**src/rtl/reorder_buffer.sv**
```systemverilog
// reorder_buffer
//   In-order retirement buffer for a dual-ALU out-of-order core. Dispatch
//   allocates one entry per cycle at the tail. Either ALU marks an entry done
//   through its writeback strobe. The head entry retires once it is done,
//   and its previous physical mapping is handed to the free pool.
//
// Ports
//   clk, rst                  single clock, asynchronous active-low reset
//   alloc_valid/_has_rd       dispatch request and "writes a destination" flag
//   alloc_areg/_preg/_old_preg architectural dest, new tag, tag being replaced
//   alloc_ready, rob_num      not-full indication, index handed to allocator
//   cmplN_valid, cmplN_rob    ALU0/ALU1 completion strobes and entry indices
//   flush                     synchronous discard of every entry
//   retire_valid/_areg/_preg  registered retirement report
//   rob_push, rob_free_reg    registered free-pool push
//   count, empty, full        occupancy status
module reorder_buffer #(
    parameter int PREG_WIDTH    = 6,
    parameter int AREG_WIDTH    = 5,
    parameter int ROB_DEPTH     = 16,
    parameter int ROB_IDX_WIDTH = 4
) (
    input  logic                    clk,
    input  logic                    rst,
    input  logic                    alloc_valid,
    input  logic                    alloc_has_rd,
    input  logic [AREG_WIDTH-1:0]   alloc_areg,
    input  logic [PREG_WIDTH-1:0]   alloc_preg,
    input  logic [PREG_WIDTH-1:0]   alloc_old_preg,
    output logic                    alloc_ready,
    output logic [5:0]              rob_num,
    input  logic                    cmpl0_valid,
    input  logic                    cmpl1_valid,
    input  logic [5:0]              cmpl0_rob,
    input  logic [5:0]              cmpl1_rob,
    input  logic                    flush,
    output logic                    retire_valid,
    output logic [AREG_WIDTH-1:0]   retire_areg,
    output logic [PREG_WIDTH-1:0]   retire_preg,
    output logic                    rob_push,
    output logic [PREG_WIDTH-1:0]   rob_free_reg,
    output logic [ROB_IDX_WIDTH:0]  count,
    output logic                    empty,
    output logic                    full
);

    localparam int CW = ROB_IDX_WIDTH + 1;

    logic [ROB_DEPTH-1:0]     valid_q, valid_d;
    logic [ROB_DEPTH-1:0]     done_q, done_d;
    logic [ROB_DEPTH-1:0]     hasRd_q;
    logic [AREG_WIDTH-1:0]    areg_q    [ROB_DEPTH];
    logic [PREG_WIDTH-1:0]    preg_q    [ROB_DEPTH];
    logic [PREG_WIDTH-1:0]    oldPreg_q [ROB_DEPTH];

    logic [ROB_IDX_WIDTH-1:0] head_q, head_d;
    logic [ROB_IDX_WIDTH-1:0] tail_q, tail_d;
    logic [CW-1:0]            count_q, count_d;

    logic                     retValid_q, retValid_d;
    logic [AREG_WIDTH-1:0]    retAreg_q, retAreg_d;
    logic [PREG_WIDTH-1:0]    retPreg_q, retPreg_d;
    logic                     push_q, push_d;
    logic [PREG_WIDTH-1:0]    freeReg_q, freeReg_d;

    logic [ROB_IDX_WIDTH-1:0] cmpl0Idx, cmpl1Idx;
    logic                     allocFire, retireFire;
    logic                     unusedCmplBits;

    // Only the low index bits address an entry; the rest of the 6-bit tag is padding.
    assign cmpl0Idx       = cmpl0_rob[ROB_IDX_WIDTH-1:0];
    assign cmpl1Idx       = cmpl1_rob[ROB_IDX_WIDTH-1:0];
    assign unusedCmplBits = ^{cmpl0_rob[5:ROB_IDX_WIDTH], cmpl1_rob[5:ROB_IDX_WIDTH]};

    assign full        = (count_q == CW'(ROB_DEPTH));
    assign empty       = (count_q == '0);
    assign alloc_ready = !full;
    assign count       = count_q;
    assign rob_num     = 6'(tail_q);

    // Fullness is judged before the edge, so a retire cannot make room for
    // an allocation on the same edge.
    assign allocFire  = alloc_valid && !full;
    assign retireFire = valid_q[head_q] && done_q[head_q];

    // Next-state for the bookkeeping bits, pointers, count and retire report.
    // Completions are applied before retire and alloc so that a completion
    // landing on the retiring head is cleared along with it.
    always_comb begin
        valid_d    = valid_q;
        done_d     = done_q;
        head_d     = head_q;
        tail_d     = tail_q;
        count_d    = count_q;
        retValid_d = 1'b0;
        retAreg_d  = '0;
        retPreg_d  = '0;
        push_d     = 1'b0;
        freeReg_d  = '0;

        if (flush) begin
            valid_d = '0;
            done_d  = '0;
            head_d  = '0;
            tail_d  = '0;
            count_d = '0;
        end else begin
            if (cmpl0_valid && valid_q[cmpl0Idx]) begin
                done_d[cmpl0Idx] = 1'b1;
            end
            if (cmpl1_valid && valid_q[cmpl1Idx]) begin
                done_d[cmpl1Idx] = 1'b1;
            end
            if (retireFire) begin
                valid_d[head_q] = 1'b0;
                done_d[head_q]  = 1'b0;
                head_d          = head_q + ROB_IDX_WIDTH'(1);
                retValid_d      = 1'b1;
                retAreg_d       = areg_q[head_q];
                retPreg_d       = preg_q[head_q];
                push_d          = hasRd_q[head_q];
                freeReg_d       = hasRd_q[head_q] ? oldPreg_q[head_q] : '0;
            end
            if (allocFire) begin
                valid_d[tail_q] = 1'b1;
                done_d[tail_q]  = 1'b0;
                tail_d          = tail_q + ROB_IDX_WIDTH'(1);
            end
            count_d = count_q + CW'(allocFire) - CW'(retireFire);
        end
    end

    // State register for everything that must be cleared by reset.
    always_ff @(posedge clk or negedge rst) begin
        if (!rst) begin
            valid_q    <= '0;
            done_q     <= '0;
            head_q     <= '0;
            tail_q     <= '0;
            count_q    <= '0;
            retValid_q <= 1'b0;
            retAreg_q  <= '0;
            retPreg_q  <= '0;
            push_q     <= 1'b0;
            freeReg_q  <= '0;
        end else begin
            valid_q    <= valid_d;
            done_q     <= done_d;
            head_q     <= head_d;
            tail_q     <= tail_d;
            count_q    <= count_d;
            retValid_q <= retValid_d;
            retAreg_q  <= retAreg_d;
            retPreg_q  <= retPreg_d;
            push_q     <= push_d;
            freeReg_q  <= freeReg_d;
        end
    end

    // Entry payload needs no reset: it is only read while the entry is valid.
    always_ff @(posedge clk) begin
        if (allocFire && !flush) begin
            hasRd_q[tail_q]   <= alloc_has_rd;
            areg_q[tail_q]    <= alloc_areg;
            preg_q[tail_q]    <= alloc_preg;
            oldPreg_q[tail_q] <= alloc_old_preg;
        end
    end

    assign retire_valid = retValid_q;
    assign retire_areg  = retAreg_q;
    assign retire_preg  = retPreg_q;
    assign rob_push     = push_q;
    assign rob_free_reg = freeReg_q;

endmodule

```
**config.mk**
```make
export PLATFORM = ihp-sg13g2
export DESIGN_NAME = reorder_buffer
export DESIGN_NICKNAME = d
export VERILOG_FILES = /design/src/rtl/reorder_buffer.sv
export SDC_FILE = /design/constraint.sdc
export NUM_CORES = 1
export LEC_CHECK = 0
export ABC_AREA = 1
export BUFFER_PORTS_ARGS = -buffer_cell sg13g2_buf_2
export CORE_ASPECT_RATIO = 0.7
export CORE_MARGIN = 20
export CORE_UTILIZATION = 60
export CTS_CLUSTER_DIAMETER = 200
export CTS_CLUSTER_SIZE = 6
export DETAILED_ROUTE_END_ITERATION = 16
export PLACE_DENSITY = 0.9
export SLEW_MARGIN = 20
export SYNTH_ARGS = -nofsm -noshare
export SYNTH_HDL_FRONTEND = slang
export SYNTH_SLANG_ARGS = --single-unit
```
**constraint.sdc**
```tcl
create_clock -name clk -period 2.1 [get_ports clk]
set_clock_uncertainty 0.15 [all_clocks]
set_input_delay 0.42 -clock clk [delete_from_list [all_inputs] [get_ports clk]]
set_output_delay 0.42 -clock clk [all_outputs]
set_load 0.02 [all_outputs]
```
## After elaboration in Yosys (flattened, before gate mapping)

Memories as Yosys holds them, arrays and structs flattened.
Index checks and enable logic that the tools add are counted.

| word-level totals | value |
|---|---|
| register bits after elaboration | 80 |
| latch bits | 0 |
| bits in writable memories | 272 |
| ROM bits | 0 |
| bits of input ports | 36 |
| output and inout bits | 33 |
| word-level logic and storage cells | 98 |
| memories kept | 3 |

Memory list:

| name | words | width | rd ports | clocked after Yosys merged registers in | write ports | line | source |
|---|---|---|---|---|---|---|---|
| oldPreg_q | 16 | 6 | 1 | 0 | 1 | 54 | `logic [PREG_WIDTH-1:0] oldPreg_q [ROB_DEPTH];` |
| preg_q | 16 | 6 | 1 | 0 | 1 | 53 | `logic [PREG_WIDTH-1:0] preg_q [ROB_DEPTH];` |
| areg_q | 16 | 5 | 1 | 0 | 1 | 52 | `logic [AREG_WIDTH-1:0] areg_q [ROB_DEPTH];` |

| cells by class | value |
|---|---|
| add/subtract/negate cells | 4 |
| $mul | 0 |
| div/mod/pow operators | 0 |
| order comparisons | 8 |
| eq/ne operators | 1 |
| shifts and indexed selects | 0 |
| multiplexer cells | 49 |
| bitwise operators | 8 |
| reduce and logical (&&, ||, !) cells | 14 |

Operators with widths:

| cell | count |
|---|---|
| $mux 16 | 12 |
| $and 16x16->16 | 3 |
| $or 16x16->16 | 3 |
| $not 16->16 | 2 |
| $mux 6 | 5 |
| $bmux 1 s4 | 5 |
| $lt 4x5->1 const B | 4 |
| $bwmux 16 | 1 |
| $demux 1 s4 | 4 |
| $ge 4x1->1 const B | 4 |
| $mux 4 | 4 |
| $mux 1 | 15 |
| $mux 5 | 3 |
| $logic_and 1x1->1 | 9 |
| $add 4x1->4 const B | 2 |
| $add 5x1->5 | 1 |
| $eq 5x5->1 const B | 1 |
| $logic_not 5->1 | 1 |
| $sub 5x1->5 | 1 |
| $reduce_bool 2->1 | 2 |
| $logic_not 1->1 | 2 |

## Logic depth before layout (Yosys ltp)

| depth | value |
|---|---|
| depth after elaboration | 16 |
| mapped depth | 19 |
| gate-level depth less buffers | 17 |

## Worst setup path after synthesis

OpenSTA, ideal clock, no wires.

| path | value |
|---|---|
| path type | register to register |
| start | reg count_q[2] (netlist: count[2]) |
| end | reg count_q[4] (netlist: count[4]) |
| library setup time | 0.118 ns |
| arrival time | 1.464 ns |
| data required time | 1.832 ns |
| slack | 0.368 ns |
| cell stages (with the launch flop) | 15 |
| path buffers | 1 |
| clock period less this slack | 1.732 ns |
| cells stage by stage | dfrbpq_1 buf_8 nor3_2 nand2_2 nor2_2 inv_1 nand2_2 nand3_1 a21oi_2 nand2_2 nand2_2 nand3_1 nand2_1 nand2_2 nor2b_2 |

| between the ends | value |
|---|---|
| longest elaborated chain between the ends | 6 |

Ends and longest elaborated chain:

| what | line | source |
|---|---|---|
| from (decl) | 58 | `logic [CW-1:0] count_q, count_d;` |
| from (signal assigned) | 151 | `count_q <= count_d;` |
| $eq 5x5->1 | 75 | `assign full = (count_q == CW'(ROB_DEPTH));` |
| via full | 44 | `output logic full` |
| $logic_not 1->1 | -- |  |
| via alloc_ready | 30 | `output logic alloc_ready,` |
| $logic_and 1x1->1 | 83 | `assign allocFire = alloc_valid && !full;` |
| $add 5x1->5 | 129 | `count_d = count_q + CW'(allocFire) - CW'(retireFire);` |
| $sub 5x1->5 | 129 |  |
| $mux 5 | 101 | `if (flush) begin` |
| via count_d[4] | 58 |  |

The timed path passes the listed nets, and every way through them passes these cells.
A chain may end at the register's enable or synchronous reset.

## Worst setup path after layout

| path | value |
|---|---|
| start | reg count_q[2] (netlist: count[2]) |
| end | mem oldPreg_q[8][5] |

| between the ends | value |
|---|---|
| longest elaborated chain between the ends | 6 |

Ends and longest elaborated chain:

| what | line | source |
|---|---|---|
| $eq 5x5->1 | 75 |  |
| $logic_not 1->1 | 83 |  |
| $logic_and 1x1->1 | 83 |  |
| $logic_and 1x1->1 | 162 | `if (allocFire && !flush) begin` |
| $mux 1 | 162 |  |
| $mux 1 (not written as such) | 166 | `oldPreg_q[tail_q] <= alloc_old_preg;` |
| to (decl) | 54 |  |

No other way between the ends.

==> impl_metrics.json <==
{
  "worst_pin_slew_ps": 344,
  "fin_nets": 2285,
  "cts_buffers": 76,
  "slew_headroom_pct": 86.3,
  "yosys_register_bits": 352,
  "ios": 69,
  "metal4_wirelength_um": 7070,
  "timing.hold.ws_ps": 90.7,
  "dp.cells": 2169,
  "fmax_mhz": 497,
  "vias": 15100,
  "drive_gt1_share_pct": 11.8,
  "synthTopCellsByArea": "dfrbpq_1, nand2_1, o21ai_1",
  "final-setup-viol-count": 0,
  "die_h_um": 225,
  "drtPass1Iterations": 5,
  "fanout_violations": 1,
  "ir_drop_uv": 16800,
  "fin_crit_sh_pct": 95.8,
  "period_minus_slack_ps": 2010,
  "antenna_found_initial": 0,
  "grt_pass1_vias": 14500,
  "yosys.area.top_type_share_pct": 58.5,
  "yosysWarnings": 1,
  "p_leak_nw": 1020,
  "p_total_mw": 18.8,
  "critical_path_class": "register to register",
  "arrival_ps": 2130,
  "globalplace.congestion": 0.520,
  "dpl_cell_area_um2": 32500,
  "hold_path_class": "input port to register",
  "cts_buffer_depth": 3,
  "tap_cells": 0,
  "drt_iter0_drc": 1296,
  "yosysTopAreaCell": "dfrbpq_1",
  "cts_hold_buf": 0,
  "final_area_um2": 36200,
  "clk_pin_slew_ps": 20,
  "area_delta_synth_final_pct": 22.8,
  "hold_viol": 0,
  "power.density_nw_per_um2": 518,
  "cap_violations": 0,
  "ys_types": 34,
  "vias_per_cell": 6.68,
  "wl_um": 69800,
  "dieArea_um2": 68800,
  "cp.required_ps": 2220,
  "drv_slew": 0,
  "place_ws_ps": 117,
  "synthCells": 1729,
  "start_util_pct": 61.5,
  "wire_per_inst_um": 31.0,
  "grt_max_degree": 17,
  "core_um2": 48000,
  "die_w_um": 305,
  "postLayoutSetupSlackWorst_ps": 88.0,
  "violations": "max-fanout violations",
  "status": "finished with violations",
  "ant_nets": 0,
  "cts_tree": "done",
  "critPathLaunchType": "register",
  "instances_no_fill": 2254,
  "io_buffers": 62,
  "cts-root-buf": "buf_8",
  "end_kind": "register",
  "grt_pass1_wl_um": 105000,
  "path_max_fanout": 8,
  "fin_tns_setup_ps": 0,
  "drcViolationCount": 0,
  "wl_metal3_um": 29700,
  "synth-seq-area-share_pct": 58.5,
  "avgSynthCellArea_um2": 17.1,
  "postLayoutCoreUtil_pct": 75.4,
  "grt_overflow_total": 0,
  "rows": 48,
  "clkSinkCount": 352,
  "grt_usage_pct": 12.9,
  "clock_latency_ps": 400,
  "cts_max_level": 4,
  "top_regs": "oldPreg_q x96, preg_q x96, areg_q x80",
  "synth_area_um2": 29500,
  "hpwl_um": 47500,
  "metal2_length_um": 32800
}
## cell usage in the layout (no fill, tap or decap), types with 2 or more instances in the layout
master | Yosys | routed
a21oi_1 | 69 | 69
a221oi_1 | 3 | 3
a22oi_1 | 183 | 183
buf_1 | 62 | 187
buf_16 | 2 | 80
buf_2 | 48 | 94
buf_4 | 16 | 10
buf_8 | 10 | 2
dfrbpq_1 | 352 | 350
dfrbpq_2 | 0 | 2
inv_1 | 47 | 45
inv_2 | 3 | 6
inv_4 | 3 | 3
inv_8 | 3 | 3
nand2_1 | 428 | 427
nand2_2 | 35 | 36
nand2b_1 | 5 | 5
nand3_1 | 32 | 32
nand3b_1 | 15 | 15
nand4_1 | 2 | 2
nor2_1 | 49 | 49
nor2_2 | 25 | 25
nor2b_1 | 10 | 10
nor2b_2 | 2 | 2
nor3_1 | 12 | 12
nor4_1 | 7 | 6
o21ai_1 | 296 | 296
tiehi | 1 | 288
tielo | 1 | 2
xor2_1 | 3 | 3
## final cells by class
| class | instances | area, µm² |
|---|---|---|
| diodes | 1 | 5.44 |
| clock buffers | 81 | 3650 |
| clock inverters | 1 | 7.26 |
| fillers | 1828 | 11800 |
| inverters | 56 | 368 |
| multi-input cells | 1181 | 10400 |
| flip-flops and latches | 352 | 17200 |
| tie cells | 290 | 2100 |
| repair buffers | 292 | 2380 |
## timing repair
action                                  CTS  global route
setup buffers                             0             2
endpoints found under the setup margin    0            43
gates resized for setup                   0            17
## kinds of logic (layout without fill, tap and decap cells)
group	count (synthesis)	count (layout)	share of synthesized area [%]
xor gates and xnor gates	3	3	0.148
other	2	291	0.0492
and+or+nand+nor	625	625	17.0
buffers and inverters	194	430	6.13
DFF	352	352	58.5
AOI/OAI and AO/OA	553	553	18.2
## where the power goes
group	internal, mW	switching (mW)	total, mW
Combinational	0.304	0.556	0.861
Clock	5.56	2.37	7.92
Sequential	9.78	0.209	9.99
Total	15.6	3.13	18.8
## critical path, cell delays in order, from the launching register on
cell and delay (ps):
dfrbpq_1 240, nor3_2 90, nand2_2 50, nor2_2 30
inv_1 50, nand2_2 90, nor2_1 70, inv_1 60
nor2_1 60, inv_1 80, nor2_1 160, nand2_1 220
buf_2 200, buf_1 180, nand2_1 80, o21ai_1 60
## path summary, 6_finish.rpt
kind	cells after the start	slack, ps	end	from
worst max-delay path	15	90	oldPreg_q[8][5]$_DFFE_PP_	count[2]$_DFF_PN0_
worst min register to register	2	140	areg_q[3][3]$_DFFE_PP_	areg_q[3][3]$_DFFE_PP_
max in group asynchronous	3	1050	rob_free_reg[4]$_DFF_PN0_	rst
min in group asynchronous	1	150	done_q[13]$_DFF_PN0_	rst
worst min-delay path	3	90	areg_q[13][4]$_DFFE_PP_	alloc_areg[4]
worst max register to register	15	90	oldPreg_q[8][5]$_DFFE_PP_	count[2]$_DFF_PN0_
## Yosys cell counts
master	instances
buf_16	2
inv_1	47
a221oi_1	3
buf_2	48
dfrbpq_1	352
nor4_1	7
nor2_2	25
and3_1	1
nor3_1	12
nor2b_1	10
nand3b_1	15
nand4_1	2
nor3_2	1
tiehi	1
nand3_1	32
buf_1	62
a21o_1	1
tielo	1
nand2_2	35
buf_8	10
or4_1	1
nand2_1	428
buf_4	16
inv_2	3
inv_4	3
a21oi_1	69
a22oi_1	183
nor2b_2	2
xor2_1	3
a21oi_2	1
nand2b_1	5
inv_8	3
nor2_1	49
o21ai_1	296
## routing by layer
| layer | up-vias | share of wire (%) | GRT usage (%) |
|---|---|---|---|
| Metal1 | 6978 | - | - |
| Metal2 | 6968 | 47 | 31.9 |
| Metal3 | 1072 | 42 | 20.1 |
| Metal4 | 46 | 10 | 1.05 |
| Metal5 | - | 0.46 | 0 |
(Power assumes the default switching activity.)
